This run uses the ASAP7 PDK with modified .lib files. The gates' delay, capacitance and power values were changed, so the results differ from those of the original ASAP7. The other PDK files (.lef, .gds, wire RC) are unchanged.

[config.mk]
export PLATFORM = asap7
export DESIGN_NAME = uart_rx_buffer
export DESIGN_NICKNAME = d
export VERILOG_FILES = /design/src/rtl/uart_rx_buffer.sv
export SDC_FILE = /design/constraint.sdc
export NUM_CORES = 1
export LEC_CHECK = 0
export ABC_AREA = 1
export BC_NLDM_LIB_FILES = /design/modified/asap7sc7p5t_AO_RVT_FF_nldm_211120.lib /design/modified/asap7sc7p5t_INVBUF_RVT_FF_nldm_220122.lib /design/modified/asap7sc7p5t_OA_RVT_FF_nldm_211120.lib /design/modified/asap7sc7p5t_SIMPLE_RVT_FF_nldm_211120.lib /design/modified/asap7sc7p5t_SEQ_RVT_FF_nldm_220123.lib
export BUFFER_PORTS_ARGS = -buffer_cell BUFx2_ASAP7_75t_R
export CAP_MARGIN = 15
export CORE_MARGIN = 1.2
export CORE_UTILIZATION = 30
export CORNER = BC
export DETAILED_ROUTE_END_ITERATION = 6
export SKIP_CTS_REPAIR_TIMING = 1
export SLEW_MARGIN = 20
export SYNTH_ARGS = -nofsm -noshare
export SYNTH_HDL_FRONTEND = slang
export SYNTH_SLANG_ARGS = --single-unit
[constraint.sdc]
# times in ps, capacitances in fF
create_clock -name Clk -period 270 [get_ports Clk]
set_input_delay 40.5 -clock Clk [delete_from_list [all_inputs] [get_ports Clk]]
set_output_delay 40.5 -clock Clk [all_outputs]
set_load 10 [all_outputs]
[src/rtl/uart_rx_buffer.sv]
// Receive-side byte buffer: rising-edge detection of the RX controller strobes,
// a first-word-fall-through FIFO, a sticky overrun flag and saturating error counters.
module uart_rx_buffer #(
  parameter int DATA_WIDTH    = 8,
  parameter int DEPTH         = 8,
  parameter int ADDR_WIDTH    = 3,
  parameter int ERR_CNT_WIDTH = 8
) (
  input  logic                     Clk,
  input  logic                     Rst,
  input  logic [DATA_WIDTH-1:0]    P_DATA,
  input  logic                     Data_valid,
  input  logic                     Parity_ERR,
  input  logic                     Stp_ERR,
  input  logic                     Rd_ready,
  input  logic                     Clr_status,
  output logic [DATA_WIDTH-1:0]    Rd_data,
  output logic                     Rd_valid,
  output logic                     Full,
  output logic [ADDR_WIDTH:0]      Fifo_count,
  output logic                     Overrun,
  output logic [ERR_CNT_WIDTH-1:0] Par_err_cnt,
  output logic [ERR_CNT_WIDTH-1:0] Stp_err_cnt
);

  logic [DATA_WIDTH-1:0] mem [DEPTH];
  logic [ADDR_WIDTH:0]   wr_ptr, rd_ptr;
  logic                  dv_q, par_q, stp_q;
  logic                  dv_evt, par_evt, stp_evt;
  logic                  empty, push, pop, drop;

  // One event per rising edge, however long the upstream level is held.
  assign dv_evt  = Data_valid & ~dv_q;
  assign par_evt = Parity_ERR & ~par_q;
  assign stp_evt = Stp_ERR & ~stp_q;

  assign empty = (wr_ptr == rd_ptr);
  assign Full  = (wr_ptr[ADDR_WIDTH-1:0] == rd_ptr[ADDR_WIDTH-1:0]) &&
                 (wr_ptr[ADDR_WIDTH] != rd_ptr[ADDR_WIDTH]);
  assign pop   = ~empty & Rd_ready;
  // A pop in the same cycle frees the slot, so a full FIFO can still accept.
  assign push  = dv_evt & (~Full | pop);
  assign drop  = dv_evt & Full & ~pop;

  assign Rd_valid   = ~empty;
  assign Rd_data    = mem[rd_ptr[ADDR_WIDTH-1:0]];
  assign Fifo_count = wr_ptr - rd_ptr;

  always_ff @(posedge Clk) begin
    if (push) begin
      mem[wr_ptr[ADDR_WIDTH-1:0]] <= P_DATA;
    end
  end

  always_ff @(posedge Clk or negedge Rst) begin
    if (!Rst) begin
      dv_q   <= 1'b0;
      par_q  <= 1'b0;
      stp_q  <= 1'b0;
      wr_ptr <= '0;
      rd_ptr <= '0;
    end else begin
      dv_q  <= Data_valid;
      par_q <= Parity_ERR;
      stp_q <= Stp_ERR;
      if (push) wr_ptr <= wr_ptr + 1'b1;
      if (pop)  rd_ptr <= rd_ptr + 1'b1;
    end
  end

  // Status: a new event in the clear cycle takes priority over the clear.
  always_ff @(posedge Clk or negedge Rst) begin
    if (!Rst) begin
      Overrun     <= 1'b0;
      Par_err_cnt <= '0;
      Stp_err_cnt <= '0;
    end else begin
      if (drop)            Overrun <= 1'b1;
      else if (Clr_status) Overrun <= 1'b0;

      if (par_evt) begin
        if (Clr_status)             Par_err_cnt <= ERR_CNT_WIDTH'(1);
        else if (Par_err_cnt != '1) Par_err_cnt <= Par_err_cnt + ERR_CNT_WIDTH'(1);
      end else if (Clr_status) begin
        Par_err_cnt <= '0;
      end

      if (stp_evt) begin
        if (Clr_status)             Stp_err_cnt <= ERR_CNT_WIDTH'(1);
        else if (Stp_err_cnt != '1) Stp_err_cnt <= Stp_err_cnt + ERR_CNT_WIDTH'(1);
      end else if (Clr_status) begin
        Stp_err_cnt <= '0;
      end
    end
  end

endmodule

[asap7_excerpts/config.mk]
# Some lines of asap7/config.mk
# A value set with ?= is a default, which the design's own settings replace.
export DONT_USE_CELLS          = *x1p*_ASAP7* *xp*_ASAP7*
export DONT_USE_CELLS          += SDF* ICG*
export IO_PLACER_H             ?= M4
export IO_PLACER_V             ?= M5
export MIN_ROUTING_LAYER       ?= M2
export MIN_CLK_ROUTING_LAYER   ?= M4
export MAX_ROUTING_LAYER       ?= M7
[asap7_excerpts/tech.lef]
# Some lines of asap7/lef/asap7_tech_1x_201209.lef
LAYER M2
  TYPE ROUTING ;
  DIRECTION HORIZONTAL ;
  WIDTH 0.018 ;
  PITCH 0.045 0.036 ;
END M2
LAYER M3
  TYPE ROUTING ;
  DIRECTION VERTICAL ;
  PITCH 0.036 ;
  WIDTH 0.018 ;
END M3
LAYER M4
  TYPE ROUTING ;
  DIRECTION HORIZONTAL ;
  PITCH 0.048 ;
  WIDTH 0.024 ;
END M4
LAYER M5
  TYPE ROUTING ;
  DIRECTION VERTICAL ;
  PITCH 0.048 ;
  WIDTH 0.024 ;
END M5
LAYER M6
  TYPE ROUTING ;
  DIRECTION HORIZONTAL ;
  PITCH 0.064 ;
  WIDTH 0.032 ;
END M6
LAYER M7
  TYPE ROUTING ;
  DIRECTION VERTICAL ;
  PITCH 0.064 ;
  WIDTH 0.032 ;
  TYPE ROUTING ;
  DIRECTION VERTICAL ;
END M7
# Some lines of asap7/lef/asap7sc7p5t_28_R_1x_220121a.lef
SITE asap7sc7p5t
  CLASS CORE ;
  SIZE 0.054 BY 0.270 ;
END asap7sc7p5t
[asap7_excerpts/setRC.tcl]
# Some lines of asap7/setRC.tcl
# kohm/um and fF/um, for estimates until the routed wires are extracted.
set_layer_rc -layer M2 -resistance 4.62311E-02 -capacitance 1.84542E-01
set_layer_rc -layer M3 -resistance 3.63251E-02 -capacitance 1.53955E-01
set_layer_rc -layer M4 -resistance 2.03083E-02 -capacitance 1.89434E-01
set_layer_rc -layer M5 -resistance 1.93005E-02 -capacitance 1.71593E-01
set_layer_rc -layer M6 -resistance 1.18619E-02 -capacitance 1.76146E-01
set_layer_rc -layer M7 -resistance 1.25311E-02 -capacitance 1.47030E-01
set_wire_rc -signal -resistance 3.23151E-02 -capacitance 1.73323E-01
set_wire_rc -clock -resistance 5.13971E-02 -capacitance 1.44549E-01
[asap7_excerpts/modified/cells.lib]
/* Modified .lib (not the original ASAP7 values) */
/* An excerpt, not the whole library; the values are the modified ones that the flow read. It holds,
   for a selection of cell families, the type with the most instances after synthesis of run 1. It
   also covers part of the worst setup path after layout of run 1. Some of that path's arcs have
   their delay table, with only the index points near the path's slews and loads. The other tables
   are samples, cut to their first index points. All files have the units and conditions of the
   first. Other cells, attributes and tables are omitted. */
/* /design/modified/asap7sc7p5t_AO_RVT_FF_nldm_211120.lib (modified) */
library (asap7sc7p5t_AO_RVT_FF_nldm_211120) {
  delay_model : table_lookup;
  capacitive_load_unit (1,ff);
  leakage_power_unit : "1pW";
  time_unit : "1ps";
  voltage_unit : "1V";
  input_threshold_pct_fall : 50;
  input_threshold_pct_rise : 50;
  nom_voltage : 0.77;
  output_threshold_pct_fall : 50;
  output_threshold_pct_rise : 50;
  slew_lower_threshold_pct_fall : 10;
  slew_lower_threshold_pct_rise : 10;
  slew_upper_threshold_pct_fall : 90;
  slew_upper_threshold_pct_rise : 90;
  lu_table_template (delay_template_7x7_x1) {
    variable_1 : input_net_transition;
    variable_2 : total_output_net_capacitance;
  }
  cell (AOI21x1_ASAP7_75t_R) {
    area : 0.11664;
    leakage_power () {
      value : 65.442;
    }
    pin (Y) {
      direction : output;
      function : "(!A1 * !B) + (!A2 * !B)";
      timing () {
        related_pin : "A1";
        timing_sense : negative_unate;
        timing_type : combinational;
        cell_rise (delay_template_7x7_x1) {
          index_1 ("5, 10, 20");
          index_2 ("0.36, 0.72");
          values ( \
            "9.25062, 10.8568", \
            "10.7079, 12.4935", \
            "12.7018, 14.7578" \
          );
        }
      }
    }
    pin (A1) {
      direction : input;
      capacitance : 0.843057;
    }
    pin (A2) {
      direction : input;
      capacitance : 0.741044;
    }
    pin (B) {
      direction : input;
      capacitance : 0.844302;
    }
  }
}
/* /design/modified/asap7sc7p5t_INVBUF_RVT_FF_nldm_220122.lib (modified) */
library (asap7sc7p5t_INVBUF_RVT_FF_nldm_211120) {
  lu_table_template (delay_template_7x7_x1) {
    variable_1 : input_net_transition;
    variable_2 : total_output_net_capacitance;
  }
  power_lut_template (power_template_7x7_x1) {
    variable_1 : input_transition_time;
    variable_2 : total_output_net_capacitance;
  }
  cell (BUFx2_ASAP7_75t_R) {
    area : 0.0729;
    leakage_power () {
      value : 126.989;
    }
    pin (Y) {
      direction : output;
      function : "A";
    }
    pin (A) {
      direction : input;
      capacitance : 0.513567;
    }
  }
  cell (BUFx6f_ASAP7_75t_R) {
    area : 0.1458;
    pin (Y) {
      direction : output;
      function : "A";
      timing () {
        related_pin : "A";
        timing_sense : positive_unate;
        timing_type : combinational;
        cell_fall (delay_template_7x7_x1) {
          index_1 ("10, 20, 40");
          index_2 ("5.76, 11.52, 23.04");
          values ( \
            "16.4825, 19.5195, 24.8568", \
            "19.8932, 22.8745, 28.2088", \
            "24.849, 27.9686, 33.418" \
          );
        }
      }
    }
    pin (A) {
      direction : input;
      capacitance : 1.18651;
    }
  }
  cell (INVx1_ASAP7_75t_R) {
    area : 0.04374;
    leakage_power () {
      value : 51.5336;
    }
    pin (Y) {
      direction : output;
      function : "!A";
      internal_power () {
        related_pin : "A";
        rise_power (power_template_7x7_x1) {
          index_1 ("5, 10, 20");
          index_2 ("0.72, 1.44, 2.88");
          values ( \
            "0.156114, 0.160783, 0.164614", \
            "0.150311, 0.153121, 0.155965", \
            "0.152338, 0.153436, 0.154352" \
          );
        }
      }
    }
    pin (A) {
      direction : input;
      capacitance : 0.676879;
    }
  }
  cell (INVx2_ASAP7_75t_R) {
    area : 0.05832;
    pin (Y) {
      direction : output;
      function : "!A";
      timing () {
        related_pin : "A";
        timing_sense : negative_unate;
        timing_type : combinational;
        cell_fall (delay_template_7x7_x1) {
          index_1 ("40, 80");
          index_2 ("1.44, 2.88, 5.76");
          values ( \
            "14.9935, 21.4673, 31.2399", \
            "18.5252, 27.1136, 40.1022" \
          );
        }
      }
    }
    pin (A) {
      direction : input;
      capacitance : 1.30725;
    }
  }
}
/* /design/modified/asap7sc7p5t_OA_RVT_FF_nldm_211120.lib (modified) */
library (asap7sc7p5t_OA_RVT_FF_nldm_211120) {
  lu_table_template (delay_template_7x7_x1) {
    variable_1 : input_net_transition;
    variable_2 : total_output_net_capacitance;
  }
  cell (OA21x2_ASAP7_75t_R) {
    area : 0.10206;
    leakage_power () {
      value : 151.543;
    }
    pin (Y) {
      direction : output;
      function : "(A1 * B) + (A2 * B)";
      timing () {
        related_pin : "A1";
        timing_sense : positive_unate;
        timing_type : combinational;
        cell_rise (delay_template_7x7_x1) {
          index_1 ("10, 20, 40");
          index_2 ("1.44, 2.88");
          values ( \
            "24.5015, 28.1279", \
            "28.5159, 32.1049", \
            "34.3995, 38.0784" \
          );
        }
      }
    }
    pin (A1) {
      direction : input;
      capacitance : 0.451401;
    }
    pin (A2) {
      direction : input;
      capacitance : 0.473398;
    }
    pin (B) {
      direction : input;
      capacitance : 0.464514;
    }
  }
}
/* /design/modified/asap7sc7p5t_SIMPLE_RVT_FF_nldm_211120.lib (modified) */
library (asap7sc7p5t_SIMPLE_RVT_FF_nldm_250407) {
  lu_table_template (delay_template_7x7) {
    variable_1 : input_net_transition;
    variable_2 : total_output_net_capacitance;
  }
  power_lut_template (power_template_7x7) {
    variable_1 : input_transition_time;
    variable_2 : total_output_net_capacitance;
  }
  cell (AND3x1_ASAP7_75t_R) {
    area : 0.08748;
    cell_leakage_power : 65.1271;
    leakage_power () {
      value : 65.1271;
    }
    pin (Y) {
      direction : output;
      function : "(A * B * C)";
      timing () {
        related_pin : "C";
        timing_sense : positive_unate;
        timing_type : combinational;
        cell_rise (delay_template_7x7) {
          index_1 ("5, 10, 20");
          index_2 ("1.44, 2.88");
          values ( \
            "27.2404, 33.3843", \
            "28.1579, 34.3053", \
            "29.824, 35.9879" \
          );
        }
      }
    }
    pin (A) {
      direction : input;
      capacitance : 0.431193;
    }
    pin (B) {
      direction : input;
      capacitance : 0.404215;
    }
    pin (C) {
      direction : input;
      capacitance : 0.425975;
    }
  }
  cell (FAx1_ASAP7_75t_R) {
    area : 0.20412;
    cell_leakage_power : 152.702;
    leakage_power () {
      value : 152.702;
    }
    pin (CON) {
      direction : output;
      function : "(!A * !B) + (!A * !CI) + (!B * !CI)";
      timing () {
        related_pin : "A";
        timing_sense : negative_unate;
        timing_type : combinational;
        cell_rise (delay_template_7x7) {
          index_1 ("5, 10");
          index_2 ("0.72, 1.44");
          values ( \
            "14.6079, 18.539", \
            "16.0164, 19.9607" \
          );
        }
      }
    }
    pin (SN) {
      direction : output;
      function : "(A * B * !CI) + (A * !B * CI) + (!A * B * CI) + (!A * !B * !CI)";
    }
    pin (A) {
      direction : input;
      capacitance : 1.85938;
    }
    pin (B) {
      direction : input;
      capacitance : 2.0402;
    }
    pin (CI) {
      direction : input;
      capacitance : 1.50267;
    }
  }
  cell (NAND2x1_ASAP7_75t_R) {
    area : 0.08748;
    cell_leakage_power : 76.6739;
    leakage_power () {
      value : 76.6739;
    }
    pin (Y) {
      direction : output;
      function : "(!A) + (!B)";
    }
    pin (A) {
      direction : input;
      capacitance : 0.863184;
    }
    pin (B) {
      direction : input;
      capacitance : 0.86444;
    }
  }
  cell (NAND2x2_ASAP7_75t_R) {
    area : 0.1458;
    pin (Y) {
      direction : output;
      function : "(!A) + (!B)";
      timing () {
        related_pin : "A";
        timing_sense : negative_unate;
        timing_type : combinational;
        cell_rise (delay_template_7x7) {
          index_1 ("20, 40");
          index_2 ("2.88, 5.76");
          values ( \
            "27.1116, 34.7188", \
            "36.0791, 45.999" \
          );
        }
      }
    }
    pin (A) {
      direction : input;
      capacitance : 1.67927;
    }
    pin (B) {
      direction : input;
      capacitance : 1.77741;
    }
  }
  cell (NOR2x1_ASAP7_75t_R) {
    area : 0.08748;
    cell_leakage_power : 40.3682;
    leakage_power () {
      value : 40.3682;
    }
    pin (Y) {
      direction : output;
      function : "(!A * !B)";
      internal_power () {
        related_pin : "B";
        rise_power (power_template_7x7) {
          index_1 ("5, 10");
          index_2 ("0.72, 1.44");
          values ( \
            "0.606088, 0.620095", \
            "0.590515, 0.602131" \
          );
        }
      }
    }
    pin (A) {
      direction : input;
      capacitance : 0.882446;
    }
    pin (B) {
      direction : input;
      capacitance : 0.894394;
    }
  }
  cell (NOR2x2_ASAP7_75t_R) {
    area : 0.1458;
    pin (Y) {
      direction : output;
      function : "(!A * !B)";
      timing () {
        related_pin : "B";
        timing_sense : negative_unate;
        timing_type : combinational;
        cell_fall (delay_template_7x7) {
          index_1 ("10, 20, 40");
          index_2 ("1.44, 2.88");
          values ( \
            "7.3512, 9.37046", \
            "9.11369, 11.7841", \
            "11.4718, 14.9431" \
          );
        }
      }
    }
    pin (A) {
      direction : input;
      capacitance : 1.70773;
    }
    pin (B) {
      direction : input;
      capacitance : 1.80353;
    }
  }
  cell (OR4x1_ASAP7_75t_R) {
    area : 0.10206;
    cell_leakage_power : 53.9492;
    leakage_power () {
      value : 53.9492;
    }
    pin (Y) {
      direction : output;
      function : "(A) + (B) + (C) + (D)";
      timing () {
        related_pin : "A";
        timing_sense : positive_unate;
        timing_type : combinational;
        cell_rise (delay_template_7x7) {
          index_1 ("5, 10");
          index_2 ("0.72, 1.44, 2.88");
          values ( \
            "13.7947, 16.6429, 21.9845", \
            "15.7657, 18.6173, 23.9746" \
          );
        }
      }
    }
    pin (A) {
      direction : input;
      capacitance : 0.65693;
    }
    pin (B) {
      direction : input;
      capacitance : 0.613645;
    }
    pin (C) {
      direction : input;
      capacitance : 0.612334;
    }
    pin (D) {
      direction : input;
      capacitance : 0.630443;
    }
  }
  cell (TIEHIx1_ASAP7_75t_R) {
    area : 0.04374;
    cell_leakage_power : 1.13295;
    leakage_power () {
      value : 1.13295;
    }
    pin (H) {
      direction : output;
      function : "1";
    }
  }
  cell (XOR2x2_ASAP7_75t_R) {
    area : 0.16038;
    cell_leakage_power : 165.606;
    leakage_power () {
      value : 165.606;
    }
    pin (Y) {
      direction : output;
      function : "(A * !B) + (!A * B)";
      timing () {
        related_pin : "A";
        timing_sense : non_unate;
        timing_type : combinational;
        cell_rise (delay_template_7x7) {
          index_1 ("5, 10");
          index_2 ("1.44, 2.88, 5.76");
          values ( \
            "30.2775, 33.666, 39.4344", \
            "32.2007, 35.5947, 41.3619" \
          );
        }
      }
    }
    pin (A) {
      direction : input;
      capacitance : 0.965951;
    }
    pin (B) {
      direction : input;
      capacitance : 1.04929;
    }
  }
}
/* /design/modified/asap7sc7p5t_SEQ_RVT_FF_nldm_220123.lib (modified) */
library (asap7sc7p5t_SEQ_RVT_FF_nldm_220123) {
  lu_table_template (delay_template_7x7) {
    variable_1 : input_net_transition;
    variable_2 : total_output_net_capacitance;
  }
  power_lut_template (passive_power_template_7x1) {
    variable_1 : input_transition_time;
  }
  cell (DFFASRHQNx1_ASAP7_75t_R) {
    area : 0.37908;
    pin (QN) {
      direction : output;
      function : "IQN";
      timing () {
        related_pin : "CLK";
        timing_sense : non_unate;
        timing_type : rising_edge;
        cell_rise (delay_template_7x7) {
          index_1 ("10, 20, 40");
          index_2 ("2.88, 5.76, 11.52");
          values ( \
            "63.1401, 75.9124, 97.6924", \
            "66.7143, 79.4905, 101.262", \
            "71.8996, 84.675, 106.438" \
          );
        }
      }
    }
    pin (CLK) {
      direction : input;
      capacitance : 0.432711;
    }
    pin (D) {
      direction : input;
      capacitance : 0.536149;
    }
    pin (RESETN) {
      direction : input;
      capacitance : 0.690502;
    }
    pin (SETN) {
      direction : input;
      capacitance : 1.00144;
    }
    ff (IQN,IQNN) {
      clear : "!SETN";
      clocked_on : "CLK";
      next_state : "!D";
      preset : "!RESETN";
    }
  }
  cell (DFFHQNx1_ASAP7_75t_R) {
    area : 0.2916;
    leakage_power () {
      value : 220.019;
    }
    pin (QN) {
      direction : output;
      function : "IQN";
    }
    pin (CLK) {
      direction : input;
      capacitance : 0.448929;
      internal_power () {
        when : "(!D * !QN)";
        fall_power (passive_power_template_7x1) {
          index_1 ("5, 10");
          values ( \
            "0.82483, 0.818172" \
          );
        }
      }
    }
    pin (D) {
      direction : input;
      capacitance : 0.534361;
    }
    ff (IQN,IQNN) {
      clocked_on : "CLK";
      next_state : "!D";
    }
  }
}
(results with the modified .lib)
Cells and area after synthesis of run 1, for the excerpt's cell types
- cells by type (cell type ; number ; area of all instances (um2)):
    NOR2x1 ; 196 ; 17.146
    INVx1 ; 110 ; 4.811
    DFFHQNx1 ; 64 ; 18.662
    OA21x2 ; 43 ; 4.389
    DFFASRHQNx1 ; 28 ; 10.614
    BUFx2 ; 20 ; 1.458
    AND3x1 ; 16 ; 1.400
    AOI21x1 ; 13 ; 1.516
    XOR2x2 ; 10 ; 1.604
    NAND2x1 ; 9 ; 0.787
    INVx2 ; 5 ; 0.292
    FAx1 ; 2 ; 0.408
    BUFx6f ; 2 ; 0.292
    NOR2x2 ; 2 ; 0.292
    OR4x1 ; 2 ; 0.204
    NAND2x2 ; 1 ; 0.146
    TIEHIx1 ; 1 ; 0.044
    other types (11) ; 136 ; 19.975
    total ; 660 ; 84.039

Cell delays on the worst setup path of the routed design of run 1
With extracted wires. A load is pins plus wire; the timer also models wire resistance, so a delay can differ from the table's value at that load.
- path kind: register to output
- launch clock arrival: 54.1 ps
- arc by arc (cell type ; timing arc ; transitions ; wire delay to the input (ps) ; slew at the input (ps) ; fanout ; output load (fF) ; arc delay (ps)):
    DFFASRHQNx1 ; CLK -> QN ; rise -> rise ; 0.0 ; 24.6 ; 5 ; 4.67 ; 75.6
    INVx2 ; A -> Y ; rise -> fall ; 0.4 ; 51.8 ; 2 ; 2.47 ; 21.0
    NAND2x2 ; A -> Y ; fall -> rise ; 0.2 ; 27.8 ; 2 ; 3.49 ; 32.3
    BUFx6f ; A -> Y ; rise -> rise ; 0.2 ; 36.6 ; 7 ; 6.61 ; 22.0
    OA21x2 ; A1 -> Y ; rise -> rise ; 1.3 ; 13.0 ; 1 ; 0.84 ; 24.2
    AND3x1 ; C -> Y ; rise -> rise ; 0.1 ; 10.0 ; 1 ; 2.02 ; 30.5
    NOR2x2 ; B -> Y ; rise -> fall ; 0.3 ; 23.5 ; 1 ; 1.50 ; 9.6
    BUFx6f ; A -> Y ; fall -> fall ; 0.2 ; 11.6 ; 1 ; 10.12 ; 18.7
- arrival time: 291.8 ps
- required time: 229.5 ps
- slack: -62.3 ps

(results with the modified .lib)
==> results.py, run 1 <==
metrics = {
    "sta": {
        "setup_viol": 82,
        "max_freq_mhz": 3010,
        "slew_viol_final": 0,
        "grt_setup_unrepaired": "true",
        "finClkSkew_ps": 4.419,
        "worst_pin_slew_ps": 119.2,
        "finalCriticalPeriod_ps": 332.3,
        "hold_viol": 0,
        "max_slew_margin_pct": 62.75,
        "setup_slack_ps": -62.27,
        "holdWs_ps": 1.514,
        "finalCritPeriodShare_pct": 123.1,
    },
    "global_route": {
        "grt_overflow": 0,
        "grt_pass1_vias": 5012,
        "grt_usage_pct": 5.672,
        "grt_start_max_net_pins": 29,
        "grt_first_pass_wirelength_mm": 2.619,
    },
    "detailed_routing": {
        "post_drt_wl_per_cell_um": 1.893,
        "first_pass_iters": 3,
        "viasPerCell": 6.022,
        "route.detailed.drc": 0,
        "vias": 5558,
        "wl_mm": 1.747,
        "drtIter0Drc": 60,
        "ant_nets": 0,
    },
    "pwr": {
        "total_power_mw": 4.143,
        "pwr_density_cell_nw_per_um2": 37130,
        "max-vdd-ir-drop_mv": 10.91,
        "power_leakage_nw": 74.98,
    },
    "critical_path": {
        "slowest_delay_ps": 76,
        "cp_slowest_cell": "DFFASRHQNx1",
        "arrival_ps": 292,
        "worst-path-buf-inv": 3,
        "startpoint_type": "flop",
        "critical_path_class": "reg -> out",
        "crit_chain": "INVx2, NAND2x2, BUFx6f, OA21x2, AND3x1, NOR2x2, BUFx6f",
        "cpMostUsedCell": "BUFx6f",
        "cp_top_family": "flip-flops",
        "cp-end-kind": "output pin",
        "crit_path_max_fanout": 7,
        "critPathRequiredTime_ps": 230,
    },
    "floorplanning": {
        "design.core.area_um2": 274.8,
        "die_w_um": 19.14,
        "num_io_pins": 46,
        "start_util_pct": 30.58,
        "dieArea_um2": 366.2,
        "die_h_um": 19.14,
        "rows": 61,
    },
    "logic_synthesis": {
        "synth.area.top_cells": "DFFHQNx1, NOR2x1, NOR3x1, DFFASRHQNx1, INVx1",
        "synth_top_area_share_pct": 22.21,
        "synth_compound_gate_area_share_pct": 11.36,
        "yosysSeqAreaShare_pct": 34.84,
        "ys_seq_elements": 92,
        "synth-adder-area-share_pct": 0.4858,
        "yosys_warnings": 1,
        "synth.avg_cell_area_um2": 0.1273,
        "yosys.area_share.simple_pct": 40.94,
        "synth-xor-area-share_pct": 2.290,
        "synth_cells": 660,
        "synth_comb_area_leader": "simple AND/OR/NAND/NOR gates",
        "syn_area_um2": 84.04,
        "synth_cell_types": 28,
        "synth_top_area_cell": "DFFHQNx1",
    },
    "cts": {
        "clock_latency_ps": 56,
        "cts_sinks": 92,
        "htreeDepth": 3,
        "cts_buffer_depth": 2,
        "clk_pin_slew_ps": 25,
        "cts_buffers": 9,
        "cts_tree": "done",
        "clock-root-buffer": "BUFx4",
    },
    "place": {
        "dpl_worst_slack_ps": -7.484,
        "gp_congestion": 0.5416,
        "port-buffer-count": 45,
        "dp_hpwl_mm": 1.227,
    },
    "layout": {
        "syn_to_final_growth_pct": 32.77,
        "fin_nets": 813,
        "drive_above_1_share_pct": 38.70,
        "mostFrequentLayoutCells": "NOR2x1, INVx1, DFFHQNx1",
        "fin_util_pct": 40.60,
        "layout_commonest_cell": "NOR2x1",
        "antenna_cells": 0,
    },
    "flow_run": {
        "drv_cap": 0,
    },
    "min_path": {
        "min_path_type": "in -> async",
    },
    "run_status": {
        "violations": "negative setup slack",
        "status": "finished with violations",
    },
}
[kinds of logic after synthesis]
family | after synthesis
flip-flops | 92
buffers and inverters | 147
other | 1
adder cells (fa/ha/maj) | 2
AND/OR/NAND/NOR | 320
AO/OA/AOI/OAI | 86
XOR/XNOR | 12
[report_power, final]
part	internal, mW	leakage (nW)	switching (mW)
clock network	0.206	2.51	0.208
logic	1.36	54.0	1.28
registers	0.976	18.5	0.105
[registers in the layout (all words and copies together), names as in the netlist]
name         count
Overrun          1
Par_err_cnt      8
Stp_err_cnt      8
dv_q             1
mem             64
par_q            1
rd_ptr           4
stp_q            1
wr_ptr           4
[synth_stat cells]
cell type / n
NOR2x1: 196
OAI21x1: 25
NAND3x2: 1
BUFx12f: 4
INVx1: 110
AND2x2: 9
DFFHQNx1: 64
FAx1: 2
AND3x1: 16
NAND2x1: 9
OA21x2: 43
INVx2: 5
NOR3x1: 82
DFFASRHQNx1: 28
XOR2x2: 10
AO21x1: 2
TIEHIx1: 1
BUFx6f: 2
AOI221x1: 2
BUFx2: 20
OR4x1: 2
AOI21x1: 13
NAND2x2: 1
AOI22x1: 1
BUFx3: 6
AND4x1: 2
XNOR2x2: 2
NOR2x2: 2
[per-layer routing]
layer / up-vias / wire length, µm / GRT usage (%)
M6: 0 / 0 / 0
M3: 175 / 884 / 11.45
M4: 43 / 81 / 1.064
M1: 2212 / - / -
M7: - / 0 / 0
M2: 3128 / 738 / 13.58
M5: 0 / 43 / 1.517
[stage by stage]
step	instances	setup TNS [ps]	cell area, µm²
final	923	-1981	111.6
after global routing	923	-2643	111.6
after CTS	886	-918.4	100.3
after detailed placement	870	-227.8	98.09
after global placement	870	-77.84	98.09
after floorplan	687	-1080	89.90
[layout make-up]
class                           count  area [µm²]
Clock buffer                       10       1.239
Clock inverter                      6      0.9769
Fill cell                        1323       163.2
Inverter                          115       5.263
Multi-Input combinational cell    420       55.59
Sequential cell                    92       29.28
Tap cell                          122       3.558
Tie cell                           28       1.225
Timing Repair Buffer              130       14.45
[path summary, 6_finish.rpt]
kind	from	end	slack [ps]	depth (start not counted)
max	rd_ptr[1]	Rd_data[7]	-62	7
min	Rst	wr_ptr[3]	2	2
min reg2reg	Par_err_cnt[1]	Par_err_cnt[1]	53	1
min in group Clk	Stp_ERR	stp_q	6	3
max in group asynchronous	Rst	Stp_err_cnt[3]	245	2
max reg2reg	rd_ptr[1]	mem[4][0]	-27	11
(Power assumes the default switching activity.)
==> inputs of run 2 (changes only) <==
- CORE_UTILIZATION: 30 -> 45
- PLACE_DENSITY: default -> 0.67
(results with the modified .lib)
==> run 2 against run 1 <==
The flow finishes with violations (negative hold slack, negative setup slack); power is 0.50% lower; sequential power hardly changed; hold slack worse by 1.8 ps; clock skew is 1.2 ps lower; global-route usage is 2.4 points higher; critical endpoint is now Rd_data[3]; largest cell class unchanged; largest power group unchanged; highest routed layer unchanged.
==> results.py, run 2 (same netlist as run 1, synthesis figures left out) <==
metrics = {
    "run_status": {
        "status": "finished with violations",
        "violations": "negative hold slack, negative setup slack",
    },
    "detailed_routing": {
        "wl_mm": 1.703,
        "wl_m3_um": 836,
        "routedLengthm2_um": 719,
        "viasPerCell": 6.327,
        "vias": 5587,
        "post_drt_wl_per_cell_um": 1.929,
        "wl_m4_um": 102,
        "route.detailed.drc": 0,
        "drtIter0Drc": 68,
        "first_pass_iters": 3,
        "ant_nets": 0,
    },
    "layout": {
        "antenna_cells": 0,
        "fin_nets": 795,
        "fin_cells": 883,
        "mostFrequentLayoutCells": "NOR2x1, INVx1, DFFHQNx1",
        "layout_commonest_cell": "NOR2x1",
        "largest_reg_flops": 64,
        "multi_input_area_um2": 51.93,
        "fillCellCount": 951,
        "drive_above_1_share_pct": 34.23,
        "seqCellArea_um2": 29.28,
        "syn_to_final_growth_pct": 23.82,
    },
    "sta": {
        "worst_pin_slew_ps": 115.2,
        "max_slew_margin_pct": 64.01,
        "finalCritPeriodShare_pct": 116.9,
        "finalCriticalPeriod_ps": 315.6,
        "holdWs_ps": -0.2481,
        "hold_viol": 2,
        "setup_slack_ps": -45.56,
        "grt_setup_unrepaired": "true",
        "setup_viol": 73,
        "max_freq_mhz": 3169,
        "slew_viol_final": 0,
        "finClkSkew_ps": 3.182,
    },
    "floorplanning": {
        "die_w_um": 16.07,
        "dieArea_um2": 258.1,
        "design.core.area_um2": 183.7,
        "num_io_pins": 46,
        "start_util_pct": 45.75,
        "rows": 50,
        "die_h_um": 16.07,
    },
    "place": {
        "dpl_worst_slack_ps": -1.330,
        "gp_congestion": 0.5797,
        "dp_hpwl_mm": 1.230,
        "dp_cells": 846,
        "port-buffer-count": 45,
    },
    "pwr": {
        "max-vdd-ir-drop_mv": 9.237,
        "total_power_mw": 4.122,
        "pwr_density_cell_nw_per_um2": 39610,
        "power_leakage_nw": 68.27,
    },
    "global_route": {
        "grt_start_max_net_pins": 29,
        "grt_first_pass_wirelength_mm": 2.655,
        "grt_overflow": 0,
        "grt_pass1_vias": 5291,
        "grt_usage_pct": 8.038,
    },
    "critical_path": {
        "critical_path_class": "reg -> out",
        "cpMostUsedCell": "BUFx6f",
        "cp_slowest_cell": "DFFASRHQNx1",
        "crit_path_max_fanout": 18,
        "crit_chain": "BUFx3, BUFx6f, NAND2x1, AOI221x1, AOI21x1, BUFx6f",
        "cp-end-kind": "output pin",
        "worst-path-buf-inv": 3,
        "critPathRequiredTime_ps": 230,
        "cp_top_family": "flip-flops",
        "slowest_delay_ps": 68,
        "startpoint_type": "flop",
        "arrival_ps": 275,
    },
    "min_path": {
        "min_path_type": "in -> async",
    },
    "cts": {
        "clock_latency_ps": 52,
        "cts_sinks": 92,
        "cts_tree": "done",
        "clock-root-buffer": "BUFx4",
        "clk_pin_slew_ps": 20,
        "cts_buffers": 9,
        "cts_buffer_depth": 2,
        "htreeDepth": 3,
    },
    "flow_run": {
        "drv_cap": 0,
    },
}
==> run 2: where the power goes <==
group          internal [mW]  leakage, nW  switching (mW)  total [mW]
Combinational           1.29         46.9            1.25        2.55
Sequential             0.976         18.5           0.107        1.08
Clock                  0.323         2.90           0.170       0.493
==> run 2: per-layer routing <==
| layer | share of wire (%) | GRT usage (%) | vias to the layer above |
|---|---|---|---|
| M1 | - | - | 2207 |
| M2 | 42 | 20.10 | 3121 |
| M3 | 49 | 15.58 | 210 |
| M4 | 6.0 | 1.201 | 49 |
| M5 | 2.6 | 2.295 | 0 |
| M6 | 0 | 0 | 0 |
| M7 | 0 | 0 | - |
==> run 2: final timing paths <==
check / from / to / slack [ps] / cells after the start
max in group asynchronous: Rst / Stp_err_cnt[3] / 240 / 2
max: rd_ptr[0] / Rd_data[3] / -46 / 6
min: Rst / Par_err_cnt[3] / -0.2 / 2
min in group Clk: Stp_ERR / stp_q / 9 / 3
min reg2reg: Stp_err_cnt[1] / Stp_err_cnt[1] / 54 / 1
max reg2reg: rd_ptr[1] / wr_ptr[0] / -21 / 10
==> run 2: through the flow <==
step,utilization [%],setup TNS (ps),instance area [µm²],hold WS (ps)
floorplan,-,-1080,89.90,18.19
global placement,52.95,0,97.28,40.63
detailed placement,52.95,-17.15,97.28,40.69
CTS,54.20,-641.6,99.57,-20.71
global route,56.64,-1745,104.1,2.049
finish,56.64,-940.4,104.1,-0.2481
==> run 2: cell type report <==
type | instances | share of cell area [%]
Clock inverter | 3 | 0.2382
Tie cell | 28 | 1.177
Clock buffer | 13 | 1.962
Multi-Input combinational cell | 420 | 49.91
Tap cell | 100 | 2.802
Inverter | 115 | 5.086
Sequential cell | 92 | 28.14
Timing Repair Buffer | 112 | 10.69
